[config.mk]
export PLATFORM = asap7
export DESIGN_NAME = gnt_ack_responder
export DESIGN_NICKNAME = d
export VERILOG_FILES = /design/src/rtl/gnt_ack_pkg.sv /design/src/rtl/gnt_ack_responder_queue.sv /design/src/rtl/gnt_ack_responder.sv
export SDC_FILE = /design/constraint.sdc
export NUM_CORES = 1
export LEC_CHECK = 0
export ABC_AREA = 0
export BUFFER_PORTS_ARGS = -buffer_cell BUFx2_ASAP7_75t_R
export CAP_MARGIN = 20
export CORE_ASPECT_RATIO = 1.25
export CORE_MARGIN = 3
export CORE_UTILIZATION = 32
export CORNER = BC
export DETAILED_ROUTE_END_ITERATION = 12
export HOLD_SLACK_MARGIN = 15.0
export PLACE_DENSITY = 0.62
export SKIP_LAST_GASP = 1
export SLEW_MARGIN = 20
export SYNTH_ARGS = -nofsm -noshare
export SYNTH_HDL_FRONTEND = slang
export SYNTH_SLANG_ARGS = --single-unit
[constraint.sdc]
# times in ps, capacitances in fF
create_clock -name clk -period 210 [get_ports clk]
set_input_delay 31.5 -clock clk [delete_from_list [all_inputs] [get_ports clk]]
set_output_delay 31.5 -clock clk [all_outputs]
set_load 2 [all_outputs]
[src/rtl/gnt_ack_pkg.sv]
// Shared types and helpers for the grant/ack responder.
package gnt_ack_pkg;

    localparam int unsigned MAX_LAT_DEF = 4;
    localparam int unsigned DEPTH_DEF   = 4;
    localparam int unsigned ID_W_DEF    = 2;
    localparam int unsigned LAT_W_DEF   = $clog2(MAX_LAT_DEF + 1);
    // rem only ever holds L-1, so MAX_LAT-1 is its largest value
    localparam int unsigned REM_W_DEF   = (MAX_LAT_DEF > 1) ? $clog2(MAX_LAT_DEF) : 1;

    // One outstanding grant; late mirrors (rem == 0) so the head flag is ready to register
    typedef struct packed {
        logic [ID_W_DEF-1:0]  id;
        logic [REM_W_DEF-1:0] rem;
        logic                 late;
    } resp_entry_t;

    // Effective latency: 0 becomes 1, anything above max_lat becomes max_lat
    function automatic logic [LAT_W_DEF-1:0] clamp_lat(input logic [LAT_W_DEF-1:0] lat,
                                                       input int unsigned        max_lat);
        logic [LAT_W_DEF-1:0] eff;
        if (lat == '0) begin
            eff = LAT_W_DEF'(1);
        end else if (32'(lat) > max_lat) begin
            eff = LAT_W_DEF'(max_lat);
        end else begin
            eff = lat;
        end
        return eff;
    endfunction

endpackage

[src/rtl/gnt_ack_responder_queue.sv]
// Circular FIFO of outstanding grants with per-entry saturating countdown.
module resp_queue
    import gnt_ack_pkg::*;
#(
    parameter int unsigned DEPTH = DEPTH_DEF
) (
    input  logic                         clk,
    input  logic                         rst,
    input  logic                         push_i,
    input  resp_entry_t                  data_i,
    input  logic                         pop_i,
    output resp_entry_t                  head_c,
    output logic                         full_c,
    output logic                         empty_c,
    output logic [$clog2(DEPTH+1)-1:0]   count_o
);

    localparam int unsigned PTR_W = $clog2(DEPTH);
    localparam int unsigned CNT_W = $clog2(DEPTH + 1);

    resp_entry_t      r_mem [DEPTH];
    resp_entry_t      w_aged [DEPTH];
    logic [DEPTH-1:0] r_valid;
    logic [PTR_W-1:0] r_rd_ptr;
    logic [PTR_W-1:0] r_wr_ptr;
    logic [CNT_W-1:0] r_count;
    logic             w_push;
    logic             w_pop;

    assign full_c  = (r_count == CNT_W'(DEPTH));
    assign empty_c = (r_count == '0);
    assign head_c  = r_mem[r_rd_ptr];
    assign count_o = r_count;

    // A push into a full queue only lands when the head leaves on the same edge
    assign w_push = push_i && (!full_c || pop_i);
    assign w_pop  = pop_i && !empty_c;

    // Age every valid entry by one edge, saturating at zero
    always_comb begin
        for (int i = 0; i < DEPTH; i++) begin
            w_aged[i] = r_mem[i];
            if (r_valid[i]) begin
                if (r_mem[i].rem != '0) begin
                    w_aged[i].rem = r_mem[i].rem - REM_W_DEF'(1);
                end
                w_aged[i].late = (r_mem[i].rem <= REM_W_DEF'(1));
            end
        end
    end

    // Entry storage: new grant written at the tail, everything else ages
    always_ff @(posedge clk) begin
        for (int i = 0; i < DEPTH; i++) begin
            if (w_push && (r_wr_ptr == PTR_W'(i))) begin
                r_mem[i] <= data_i;
            end else begin
                r_mem[i] <= w_aged[i];
            end
        end
    end

    // Valid bits, pointers and occupancy; push wins when it reuses the popped slot
    always_ff @(posedge clk) begin
        if (rst) begin
            r_valid  <= '0;
            r_rd_ptr <= '0;
            r_wr_ptr <= '0;
            r_count  <= '0;
        end else begin
            for (int i = 0; i < DEPTH; i++) begin
                if (w_push && (r_wr_ptr == PTR_W'(i))) begin
                    r_valid[i] <= 1'b1;
                end else if (w_pop && (r_rd_ptr == PTR_W'(i))) begin
                    r_valid[i] <= 1'b0;
                end
            end
            if (w_push) begin
                r_wr_ptr <= r_wr_ptr + PTR_W'(1);
            end
            if (w_pop) begin
                r_rd_ptr <= r_rd_ptr + PTR_W'(1);
            end
            case ({w_push, w_pop})
                2'b10:   r_count <= r_count + CNT_W'(1);
                2'b01:   r_count <= r_count - CNT_W'(1);
                default: r_count <= r_count;
            endcase
        end
    end

endmodule

[src/rtl/gnt_ack_responder.sv]
// Grant/ack responder: one ack per accepted grant, FIFO order, 1..MAX_LAT cycles later.
// MAX_LAT and ID_W must not exceed the package defaults, which size the shared entry type.
module gnt_ack_responder
    import gnt_ack_pkg::*;
#(
    parameter int unsigned MAX_LAT = MAX_LAT_DEF,
    parameter int unsigned DEPTH   = DEPTH_DEF,
    parameter int unsigned ID_W    = ID_W_DEF
) (
    input  logic                          clk,
    input  logic                          rst,
    input  logic                          gnt_i,
    input  logic [ID_W-1:0]               gnt_id_i,
    input  logic [$clog2(MAX_LAT+1)-1:0]  lat_i,
    output logic                          ack_o,
    output logic [ID_W-1:0]               ack_id_o,
    output logic                          ack_late_o,
    output logic [$clog2(DEPTH+1)-1:0]    outstanding_o,
    output logic                          overflow_o
);

    localparam int unsigned CNT_W = $clog2(DEPTH + 1);

    logic [LAT_W_DEF-1:0] w_lat_eff;
    logic                 w_lat_one;
    resp_entry_t          w_push_entry;
    resp_entry_t          w_head;
    logic                 w_full;
    logic                 w_empty;
    logic [CNT_W-1:0]     w_count;
    logic                 w_issue;
    logic                 w_bypass;
    logic                 w_accept;
    logic                 w_drop;

    assign w_lat_eff = clamp_lat(LAT_W_DEF'(lat_i), MAX_LAT);
    assign w_lat_one = (w_lat_eff == LAT_W_DEF'(1));

    // Head is acked once it is one edge from due (rem 1) or already past it (rem 0)
    assign w_issue  = !w_empty && (w_head.rem <= REM_W_DEF'(1));
    // L=1 can only be met on time by skipping the queue, which needs an idle queue
    assign w_bypass = gnt_i && w_lat_one && w_empty;
    assign w_accept = gnt_i && !w_bypass && (!w_full || w_issue);
    assign w_drop   = gnt_i && !w_bypass && w_full && !w_issue;

    // New entry: rem counts edges left after this one, so L=1 enters already late
    always_comb begin
        w_push_entry      = '0;
        w_push_entry.id   = ID_W_DEF'(gnt_id_i);
        w_push_entry.rem  = REM_W_DEF'(w_lat_eff - LAT_W_DEF'(1));
        w_push_entry.late = w_lat_one;
    end

    resp_queue #(
        .DEPTH (DEPTH)
    ) u_queue (
        .clk     (clk),
        .rst     (rst),
        .push_i  (w_accept),
        .data_i  (w_push_entry),
        .pop_i   (w_issue),
        .head_c  (w_head),
        .full_c  (w_full),
        .empty_c (w_empty),
        .count_o (w_count)
    );

    assign outstanding_o = w_count;

    // Ack pulse, tag/late hold between acks, sticky overflow
    always_ff @(posedge clk) begin
        if (rst) begin
            ack_o      <= 1'b0;
            ack_id_o   <= '0;
            ack_late_o <= 1'b0;
            overflow_o <= 1'b0;
        end else begin
            ack_o <= w_issue || w_bypass;
            if (w_issue) begin
                ack_id_o   <= ID_W'(w_head.id);
                ack_late_o <= w_head.late;
            end else if (w_bypass) begin
                ack_id_o   <= gnt_id_i;
                ack_late_o <= 1'b0;
            end
            if (w_drop) begin
                overflow_o <= 1'b1;
            end
        end
    end

endmodule

==> out/results.md, run 1 <==
| Stage | Parameter | This run |
|:---|:---|:---|
| run status | Result of the run | finished, final reports clean |
| clock network | # clock sinks | 38 |
| timing | Setup TNS | 0 ps |
| global routing | Total global routing track utilization | 3.06% |
| power | Overall Power | 1.22 mW |
| worst setup path | Kind of critical path | flip-flop to flip-flop |
| detailed routing | Post-DR wirelength/cell | 1.82 um |
| placement | Instance area at placement | 33.7 sq um |
| synthesis | Distinct cells, synth | 32 |
| power | Power density cells | 34800 mW/mm^2 |
| detailed routing | Number of design rule violations left after detail routing | 0 |
| floorplanning | Die outline area | 248 sq um |
| global routing | Grt total ovfl | 0 |
| detailed routing | Final wirelength | 627 um |
| clock network | TritonCTS clock tree | built |
| timing | Count of pins over their slew limit | 0 |
| synthesis | Post-synth net total | 243 |
| worst setup path | CP endpoint | u_queue.r_mem[0][2] |
| floorplanning | Count of standard-cell rows | 39 |
| worst setup path | CP Max Fanout | 15 |
| clock network | Worst-skew pair later-pin latency | 40 ps |
| global routing | Wire length of the first global-routing pass | 977 um |
| clock network | CTS Root Buffer Type | BUFx2 |
| timing | Final worst-path cycle share | 93.0% |
| worst setup path | Number of cells on the worst reg-to-reg path | 6 |
| timing | Unrepaired setup endpoints after global routing | no |
| detailed routing | Count of vias placed by the detailed router | 2189 |
| clock network | TritonCTS buffer count | 5 |
| floorplanning | Area of the core region | 91.0 sq um |
| detailed routing | Routed via count divided by cell count | 6.36 |
| placement | Final Wtd Congestion | 0.554 |
| timing | Worst Max-Slew Pin Slew | 78.4 ps |
| timing | Worst clock skew | 3.82 ps |
| worst setup path | Kind of start point of the critical path | flip-flop |
| timing | Final-layout worst hold slack | 19.6 ps |
| worst setup path | Crit path DAT | 235 ps |
| synthesis | #FFs+latches synth | 38 |
| layout | Synthesis-to-finish area growth | 15.5% |
| synthesis | Post-synthesis average cell area | 0.129 sq um |
| synthesis | Number of standard cells after synthesis | 235 |
| layout | Core occupancy in the finished layout | 38.5% |
| timing | Max transition margin | 75.5% |
| detailed routing | Antenna-violating nets left | 0 |
| layout | Final Net Count | 273 |
| worst setup path | Endpoint of the most critical register-to-register path | u_queue.r_mem[0][2] |
| global routing | Pin count of the biggest net entering global routing | 18 |
| global routing | Number of global-route vias before repair | 1979 |
| detailed routing | Number of DRC markers after the initial detailed-route iteration | 40 |
| layout | Final std cell area, no fill | 35.0 sq um |
| synthesis | Cell area after synthesis | 30.3 sq um |
| floorplanning | Height of the die | 16.9 um |
| clock network | Clock tree buffer depth | 2 |
| timing | Hold violation count in the final report | 0 |
| placement | HPWL after DPL | 493 um |
| layout | Ratio of cells with drive above 1 in the final layout | 37.2% |
| placement | I/O Buffers | 15 |
| synthesis | Number of warnings printed during yosys synthesis | 1 |
| detailed routing | DRT Pass-1 Iters | 3 |
| layout | Count of fill cells added during filler insertion | 480 |
| clock network | Worst-path clk slew | 28 ps |
| floorplanning | Die width | 14.7 um |
| worst setup path | Required time of the worst setup path | 250 ps |
| worst setup path | Endpoint kind of the worst setup timing path | flip-flop |
| power | Worst vdd rail ir drop | 5.15 mV |
| worst setup path | Setup slack of the worst register-to-register path | 15 ps |
| timing | Peak Freq | 5120 MHz |
| layout | Antenna diode count | 0 |
| synthesis | Part of the Yosys area used for sequential elements | 36.6% |
| power | Leak Pwr | 20.7 nW |
| timing | Number of setup violations in the final report | 0 |
| clock network | Maximum level of the CTS H-tree | 2 |
| min path | Class of the most critical hold timing path | input pin to flip-flop |
| floorplanning | I/O pin total | 16 |
| floorplanning | Initial Utilization | 33.3% |
| timing | Clock period minus worst slack | 195 ps |
| flow run | Number of maximum-capacitance constraint violations | 0 |
[cells in the mapped netlist]
cell type / count / area share, %
INVx2: 1 / 0.19
AO21x1: 10 / 2.9
BUFx6f: 2 / 0.96
BUFx4f: 2 / 0.77
NAND2x1: 11 / 3.2
BUFx3: 2 / 0.58
AOI211x1: 2 / 1.2
AOI22x1: 1 / 0.48
OR5x1: 1 / 0.38
BUFx12f: 1 / 0.87
AO32x1: 2 / 0.77
NOR3x2: 2 / 1.9
OR3x1: 7 / 2.0
AO22x1: 2 / 0.87
DFFHQNx1: 38 / 37
AO211x2: 2 / 1.5
AOI21x1: 11 / 4.2
INVx1: 31 / 4.5
NOR3x1: 2 / 1.1
AND3x1: 8 / 2.3
NAND3x1: 1 / 0.53
NOR2x1: 8 / 2.3
AND4x1: 3 / 1.0
BUFx2: 5 / 1.2
OR4x1: 21 / 7.1
OA21x2: 31 / 10
OA211x2: 9 / 3.5
OR2x2: 3 / 0.87
OAI21x1: 8 / 3.1
AND3x2: 1 / 0.34
OA31x2: 1 / 0.72
AND2x2: 6 / 1.7
[state kept, by name, summed over array words and instances (netlist names), named ones only]
name and count:
ack_id_o 2, ack_late_o 1, ack_o 1, overflow_o 1
u_queue.count_o 3, u_queue.r_mem 20, u_queue.r_rd_ptr 2, u_queue.r_valid 4
u_queue.r_wr_ptr 2
[critical path, cell delays in order (launching register included)]
cell,delay [ps]
DFFHQNx1,52
INVx2,16
AOI211x1,25
OA21x2,33
BUFx6f,23
OR4x1,28
OA21x2,14
[through the flow]
| step | std cells | setup slack, ps |
|---|---|---|
| after floorplan | 235 | 19.0 |
| final | 344 | 14.6 |
| after detailed placement | 330 | 5.51 |
| after CTS | 341 | 6.20 |
| after global placement | 330 | 8.72 |
| after global routing | 344 | 8.27 |
[report_power, final]
part	leakage, nW	internal (mW)	switching [mW]	total (mW)
logic	14.2	0.270	0.252	0.522
clock network	0.576	0.0817	0.0932	0.175
registers	5.93	0.442	0.0792	0.522
[layout make-up]
cell class	count	area (sq um)	share of cell area, %
Inverter	32	1.41	4.04
Timing Repair Buffer	35	2.97	8.50
Sequential cell	38	11.1	31.7
Clock buffer	8	0.787	2.25
Multi-Input combinational cell	153	16.5	47.1
Tap cell	78	2.27	6.50
[worst min path at each step]
stage / cells past startpoint / start / slack, ps / to
after global routing: 3 / lat_i[1] / 19 / ack_o
after global placement: 2 / u_queue.r_mem[0][4] / 47 / u_queue.r_mem[0][4]
after floorplan: 2 / lat_i[1] / 44 / ack_o
after detailed placement: 2 / u_queue.r_mem[0][3] / 47 / u_queue.r_mem[0][3]
after CTS: 3 / lat_i[1] / 19 / ack_o
final: 3 / lat_i[1] / 20 / ack_o
[logic make-up after synthesis]
family	synth area share [%]
compound gates	29.6
simple gates	24.7
buf+inv	9.05
flops	36.6
[what timing repair did]
item / 4_1_cts / 5_1_grt
endpoints found under the hold margin: 3 / 0
hold buffers: 3 / 0
setup endpoints to repair: 0 / 12
setup buffers: 0 / 3
gates resized for setup: 0 / 0
[placed cells by master, fill, tap and decap left out, drive strengths merged]
cell	Yosys	final
AO21	10	10
NOR2	8	8
NAND3	1	1
AO32	2	2
OR3	7	7
OR4	21	21
AND2	6	6
INV	32	32
AOI211	2	2
OA31	1	1
NAND2	11	11
AND4	3	3
OR2	3	3
AOI21	11	11
AND3	9	9
BUF	12	43
AO211	2	2
NOR3	4	4
OA21	31	31
OAI21	8	8
AO22	2	2
OA211	9	9
DFFHQN	38	38
OR5	1	1
AOI22	1	1
[metal layers]
layer / routed length [um] / global-route usage (%) / vias to the layer above
M1: - / - / 891
M2: 255 / 6.68 / 1186
M3: 304 / 6.07 / 97
M4: 55 / 1.31 / 15
M5: 11 / 0.757 / 0
M6: 0 / 0 / 0
M7: 0 / 0 / -
No activity file was read; power rests on OpenSTA's default activity.
==> run 2: changes to the inputs <==
==> constraint.sdc (replaced) <==
# times in ps, capacitances in fF
create_clock -name clk -period 200 [get_ports clk]
set_input_delay 30 -clock clk [delete_from_list [all_inputs] [get_ports clk]]
set_output_delay 30 -clock clk [all_outputs]
set_load 2 [all_outputs]
==> out/results.md, run 2 (synthesis results as in run 1) <==
| Stage | Parameter | This run | Change |
|:---|:---|:---|:---|
| layout | Antenna diode count | 0 | unchanged |
| global routing | Number of global-route vias before repair | 1940 | -2.0% |
| layout | Register ranked first by flip-flop count | u_queue.r_mem |  |
| detailed routing | DRT Pass-1 Iters | 4 | +1 |
| timing | Number of setup violations in the final report | 0 | unchanged |
| clock network | Worst-skew pair later-pin latency | 40 ps | about the same |
| detailed routing | Post-DR wirelength/cell | 1.82 um | -0.29% |
| floorplanning | I/O pin total | 16 | unchanged |
| worst setup path | Number of cells on the worst reg-to-reg path | 6 | unchanged |
| detailed routing | Antenna-violating nets left | 0 | unchanged |
| global routing | Routing layer with the top usage in global route | M2 |  |
| layout | Core occupancy in the finished layout | 38.5% | +0.048 points |
| layout | Most frequent standard cell in the layout excluding fill and tap cells | DFFHQNx1 |  |
| power | Power density cells | 36500 mW/mm^2 | +4.9% |
| clock network | CTS Root Buffer Type | BUFx2 |  |
| detailed routing | Final wirelength | 627 um | unchanged |
| timing | Worst Max-Slew Pin Slew | 77.3 ps | -1.08 ps |
| timing | Worst clock skew | 3.93 ps | +0.108 ps |
| detailed routing | Count of vias placed by the detailed router | 2152 | -1.7% |
| min path | Number of cells traversed by the worst hold path | 3 | unchanged |
| timing | Peak Freq | 5260 MHz | +2.8% |
| clock network | # clock sinks | 38 | unchanged |
| timing | Final-layout worst hold slack | 17.4 ps | -2.25 ps |
| clock network | TritonCTS buffer count | 5 | unchanged |
| floorplanning | Height of the die | 16.9 um | unchanged |
| placement | HPWL after DPL | 502 um | +1.8% |
| layout | Final Net Count | 274 | +0.37% |
| floorplanning | Count of standard-cell rows | 39 | unchanged |
| floorplanning | Initial Utilization | 33.3% | unchanged |
| layout | Most frequent cells in the layout | DFFHQNx1 (38), INVx1 (31), OA21x2 (31) |  |
| global routing | Grt total ovfl | 0 | unchanged |
| global routing | Pin count of the biggest net entering global routing | 18 | unchanged |
| floorplanning | Die outline area | 248 sq um | unchanged |
| flow run | Number of maximum-capacitance constraint violations | 0 | unchanged |
| timing | Hold violation count in the final report | 0 | unchanged |
| clock network | TritonCTS clock tree | built |  |
| global routing | Wire length of the first global-routing pass | 972 um | -0.51% |
| layout | Synthesis-to-finish area growth | 15.7% |  |
| worst setup path | Kind of start point of the critical path | flip-flop |  |
| global routing | M2 demand-to-capacity share in global routing | 6.74% | +0.062 points |
| timing | Setup TNS | 0 ps | unchanged |
| floorplanning | Area of the core region | 91.0 sq um | unchanged |
| worst setup path | Kind of critical path | flip-flop to flip-flop |  |
| timing | Count of pins over their slew limit | 0 | unchanged |
| floorplanning | Die width | 14.7 um | unchanged |
| timing | Clock period minus worst slack | 190 ps | -5.30 ps |
| worst setup path | Endpoint kind of the worst setup timing path | flip-flop |  |
| layout | Largest register FFs | 20 | unchanged |
| layout | Ratio of cells with drive above 1 in the final layout | 37.5% | +0.24 points |
| clock network | Worst-path clk slew | 27 ps | about the same |
| global routing | Total global routing track utilization | 3.06% | +0.0048 points |
| worst setup path | Required time of the worst setup path | 231 ps | -19 ps |
| detailed routing | Number of DRC markers after the initial detailed-route iteration | 37 | -7.5% |
| global routing | M4 GRT Util | 1.25% | -0.064 points |
| timing | Unrepaired setup endpoints after global routing | no |  |
| global routing | M3 GRT Util | 5.83% | -0.24 points |
| power | Worst vdd rail ir drop | 5.50 mV | +6.7% |
| detailed routing | Routed via count divided by cell count | 6.24 | -2.0% |
| clock network | Clock tree buffer depth | 2 | unchanged |
| placement | Final Wtd Congestion | 0.566 | +2.2% |
| detailed routing | Number of design rule violations left after detail routing | 0 | unchanged |
| run status | Result of the run | finished, final reports clean |  |
| placement | I/O Buffers | 15 | unchanged |
| timing | Max transition margin | 75.8% | +0.34 points |
| min path | Class of the most critical hold timing path | input pin to flip-flop |  |
| worst setup path | Crit path DAT | 221 ps | -14 ps |
| power | Leak Pwr | 20.7 nW | +0.29% |
| clock network | Maximum level of the CTS H-tree | 2 | unchanged |
| timing | Final worst-path cycle share | 95.0% | +2.0 points |
| worst setup path | CP Max Fanout | 7 | -8 |
## run 2: final timing paths
check	start	end	slack (ps)
setup / recovery	flip-flop	u_queue.r_wr_ptr[1]	10
hold / removal	lat_i[2]	ack_o	17
setup reg to reg	flip-flop	u_queue.r_wr_ptr[1]	10
hold reg to reg	u_queue.r_mem[0][4]	u_queue.r_mem[0][4]	48
## run 2: stage by stage
| step | setup slack (ps) | total power [mW] | instances | instance area, sq um |
|---|---|---|---|---|
| 2_1_floorplan | 9.03 | 1.01 | 235 | 30.3 |
| 3_3_place_gp | 7.67 | 1.11 | 333 | 33.9 |
| 3_5_place_dp | 4.60 | 1.11 | 333 | 33.9 |
| 4_1_cts | 5.88 | 1.29 | 343 | 34.8 |
| 5_1_grt | 0.915 | 1.32 | 345 | 35.1 |
| 6_report | 9.90 | 1.28 | 345 | 35.1 |
## run 2: routing by layer
metal | part of all wire [%] | wire (um) | vias to the layer above
M1 | - | - | 893
M2 | 41 | 258 | 1146
M3 | 47 | 294 | 98
M4 | 8.5 | 53 | 15
M5 | 3.5 | 22 | 0
M6 | 0 | 0 | 0
M7 | 0 | 0 | -
## run 2: timing repair
action                                  in CTS  in global routing
setup buffers                                0                  2
hold endpoints to repair                     3                  0
hold buffers                                 2                  0
endpoints found under the setup margin       0                 14
resized for setup                            0                  0
## run 2: power by group
part           leakage (nW)  switching [mW]  internal (mW)
sequential             5.93          0.0833          0.465
combinational          14.2           0.264          0.283
clock                 0.576          0.0983         0.0858
total                  20.7           0.446          0.833
## run 2: worst max-delay path: stages, from the launching register on
cell      delay, ps
DFFHQNx1         51
INVx2            16
AOI211x1         24
OA21x2           28
BUFx3            18
NOR3x1           20
OA21x2           23
## run 2: cell type report
class	count	area (sq um)
inverters	32	1.41
clock buffers	8	0.787
fillers	462	55.9
multi-input cells	153	16.5
flip-flops and latches	38	11.1
repair buffers	36	3.02
well taps	78	2.27
==> run 3: changes to the inputs <==
--- a/config.mk
+++ b/config.mk
@@ -19,4 +19,6 @@
 export SLEW_MARGIN = 20
 export SYNTH_ARGS = -nofsm -noshare
 export SYNTH_HDL_FRONTEND = slang
+export SYNTH_HIERARCHICAL = 1
+export SYNTH_MINIMUM_KEEP_SIZE = 0
 export SYNTH_SLANG_ARGS = --single-unit
==> out/results.md, run 3 <==
| Stage | Parameter | This run | Change |
|:---|:---|:---|:---|
| power | Proportion of power drawn by the clock network | 20.0% | +5.6 points |
| worst setup path | Kind of critical path | flip-flop to flip-flop |  |
| worst setup path | Dominant cell type by count on the critical path | BUFx6f |  |
| layout | Antenna diode count | 0 | unchanged |
| timing | Worst Max-Slew Pin Slew | 51.1 ps | -26.2 ps |
| placement | Count of placed standard cells including taps | 353 | +6.0% |
| timing | Hold violation count in the final report | 0 | unchanged |
| power | Switching part of the total power | 30.0% | -4.9 points |
| global routing | Wire length of the first global-routing pass | 943 um | -3.0% |
| worst setup path | Required time of the worst setup path | 233 ps | +2 ps |
| detailed routing | Final wirelength | 591 um | -5.7% |
| detailed routing | Routed via count divided by cell count | 5.66 | -9.2% |
| placement | Instance area at placement | 34.9 sq um | +3.0% |
| power | Worst vdd rail ir drop | 4.79 mV | -13% |
| timing | Peak Freq | 4190 MHz | -20% |
| power | Power density cells | 27300 mW/mm^2 | -25% |
| global routing | Pin count of the biggest net entering global routing | 14 | -4 |
| flow run | Number of maximum-capacitance constraint violations | 0 | unchanged |
| min path | Number of cells traversed by the worst hold path | 3 | unchanged |
| run status | Failing checks | negative setup slack |  |
| worst setup path | Number of cells on the worst reg-to-reg path | 11 | +5 |
| timing | Unrepaired setup endpoints after global routing | yes |  |
| layout | Final Net Count | 307 | +12% |
| power | Overall Power | 1.03 mW | -20% |
| layout | Ratio of cells with drive above 1 in the final layout | 43.3% | +5.9 points |
| synthesis | Post-synth net total | 250 | +2.9% |
| placement | I/O Buffers | 15 | unchanged |
| timing | Clock period minus worst slack | 239 ps | +48.7 ps |
| detailed routing | Number of DRC markers after the initial detailed-route iteration | 34 | -8.1% |
| timing | Worst path setup slack after routing | -38.8 ps | -48.7 ps |
| layout | Count of non-filler cells in the finished layout | 376 | +9.0% |
| clock network | TritonCTS clock tree | built |  |
| timing | Setup TNS | -949 ps | -949 ps |
| clock network | Clock tree buffer depth | 2 | unchanged |
| worst setup path | Series of cell instances along the critical path | NAND2x1, OA211x2, AO21x1, OAI21x1, AND3x1, BUFx6f, NAND3x1, AO21x2, BUFx6f, NAND2x2, OA21x2 |  |
| timing | Final worst-path cycle share | 119% | +24 points |
| detailed routing | DRT Pass-1 Iters | 3 | -1 |
| run status | Result of the run | finished, violations left |  |
| layout | Final std cell area, no fill | 37.6 sq um | +7.3% |
| floorplanning | I/O pin total | 16 | unchanged |
| detailed routing | Antenna-violating nets left | 0 | unchanged |
| timing | Max transition margin | 84.0% | +8.2 points |
| detailed routing | Number of design rule violations left after detail routing | 0 | unchanged |
| synthesis | Number of warnings printed during yosys synthesis | 33 | +32 |
| clock network | # clock sinks | 38 | unchanged |
| power | Combinational share of power | 35.4% | -7.4 points |
| floorplanning | Die outline area | 245 sq um | -1.3% |
| detailed routing | Count of vias placed by the detailed router | 2130 | -1.0% |
| timing | Worst clock skew | 3.27 ps | -0.660 ps |
| synthesis | Cell area after synthesis | 29.7 sq um | -2.1% |
| timing | Count of pins over their slew limit | 0 | unchanged |
| worst setup path | Endpoint kind of the worst setup timing path | flip-flop |  |
| worst setup path | CP Max Fanout | 7 | unchanged |
| layout | Register ranked first by flip-flop count | u_queue/r_mem |  |
| layout | Largest register FFs | 20 | unchanged |
| synthesis | Number of standard cells after synthesis | 242 | +3.0% |
| min path | Min-Delay Startpoint | gnt_id_i[0] |  |
| floorplanning | Area of the core region | 88.1 sq um | -3.2% |
| layout | Most frequent cells in the layout | DFFHQNx1 (38), INVx1 (36), BUFx3 (36) |  |
| floorplanning | Count of standard-cell rows | 38 | -2.6% |
| timing | Number of setup violations in the final report | 33 | +33 |
| floorplanning | Die width | 14.6 um | -0.62% |
| clock network | TritonCTS buffer count | 5 | unchanged |
| floorplanning | Initial Utilization | 33.7% | +0.38 points |
| layout | Synthesis-to-finish area growth | 26.7% |  |
| worst setup path | Slowest cell on the critical path | DFFHQNx1 |  |
| synthesis | Post-synthesis average cell area | 0.123 sq um | -4.9% |
| layout | Most frequent standard cell in the layout excluding fill and tap cells | DFFHQNx1 |  |
| global routing | Total global routing track utilization | 3.01% | -0.054 points |
| detailed routing | Post-DR wirelength/cell | 1.57 um | -14% |
| global routing | Number of global-route vias before repair | 2063 | +6.3% |
| worst setup path | Largest stage delay on the critical path | 50 ps | about the same |
| clock network | Maximum level of the CTS H-tree | 2 | unchanged |
| power | Leak Pwr | 24.5 nW | +18% |
| floorplanning | Height of the die | 16.8 um | -0.68% |
| clock network | CTS Root Buffer Type | BUFx2 |  |
| power | Sequential share of power | 44.6% | +1.8 points |
| min path | Class of the most critical hold timing path | input pin to flip-flop |  |
| clock network | Worst-skew pair later-pin latency | 40 ps | about the same |
| worst setup path | Crit path DAT | 272 ps | +51 ps |
| global routing | Grt total ovfl | 0 | unchanged |
| layout | Count of fill cells added during filler insertion | 460 | -0.43% |
| clock network | Worst-path clk slew | 27 ps | about the same |
| placement | HPWL after DPL | 452 um | -10% |
| power | Switching Power | 308 uW | -31% |
| worst setup path | Kind of start point of the critical path | flip-flop |  |
| placement | Final Wtd Congestion | 0.536 | -5.3% |
| power | P_int | 720 uW | -14% |
## run 3: critical path: cells and delay by family, from the launching register on
kind,cells,cell delay [ps]
AOI/OAI and AO/OA,5,97
buffers and inverters,2,34
DFF,1,50
and+or+nand+nor,4,46
## run 3: final timing paths
| path | endpoint | slack, ps |
|---|---|---|
| setup / recovery | u_queue/r_mem[0][4] | -39 |
| hold / removal | u_queue/r_mem[0][3] | 20 |
| setup reg to reg | u_queue/r_mem[0][4] | -39 |
| hold reg to reg | overflow_o | 44 |
## run 3: metrics by stage
stage	setup WS [ps]	hold slack (ps)	util [%]
6_report	-38.8	20.0	42.7
4_1_cts	-34.8	18.4	41.9
2_1_floorplan	-60.4	26.4	-
3_3_place_gp	-40.7	43.4	39.6
5_1_grt	-46.6	17.2	42.7
3_5_place_dp	-43.7	43.6	39.6
## run 3: routing by layer
layer  routed length, um  vias up  GRT usage (%)
M2                   228     1127           5.90
M3                   303       61           6.17
M1                     -      922              -
M4                    27       20          0.854
M5                    31        0           1.68
M6                     0        0              0
M7                     0        -              0
## run 3: repair_timing
item / 4_1_cts / 5_1_grt
setup buffers: 5 / 4
hold endpoints to repair: 11 / 0
cloned: 1 / 0
resized for setup: 2 / 7
setup endpoints to repair: 37 / 37
pin swaps: 7 / 9
hold buffers: 5 / 0
## run 3: cell type report
class	instances	area, sq um	share of cell area, %
Sequential cell	38	11.1	29.5
Clock inverter	1	0.0729	0.194
Multi-Input combinational cell	153	16.0	42.6
Inverter	38	1.78	4.73
Tap cell	76	2.22	5.89
Clock buffer	7	0.831	2.21
Timing Repair Buffer	63	5.60	14.9
## run 3: power groups by stage
stage	clock network [mW]	registers, mW	logic (mW)
5_1_grt	0.217	0.463	0.381
3_5_place_dp	0	0.469	0.347
2_1_floorplan	0	0.466	0.284
3_3_place_gp	0	0.469	0.345
6_report	0.205	0.459	0.364
4_1_cts	0.209	0.458	0.358
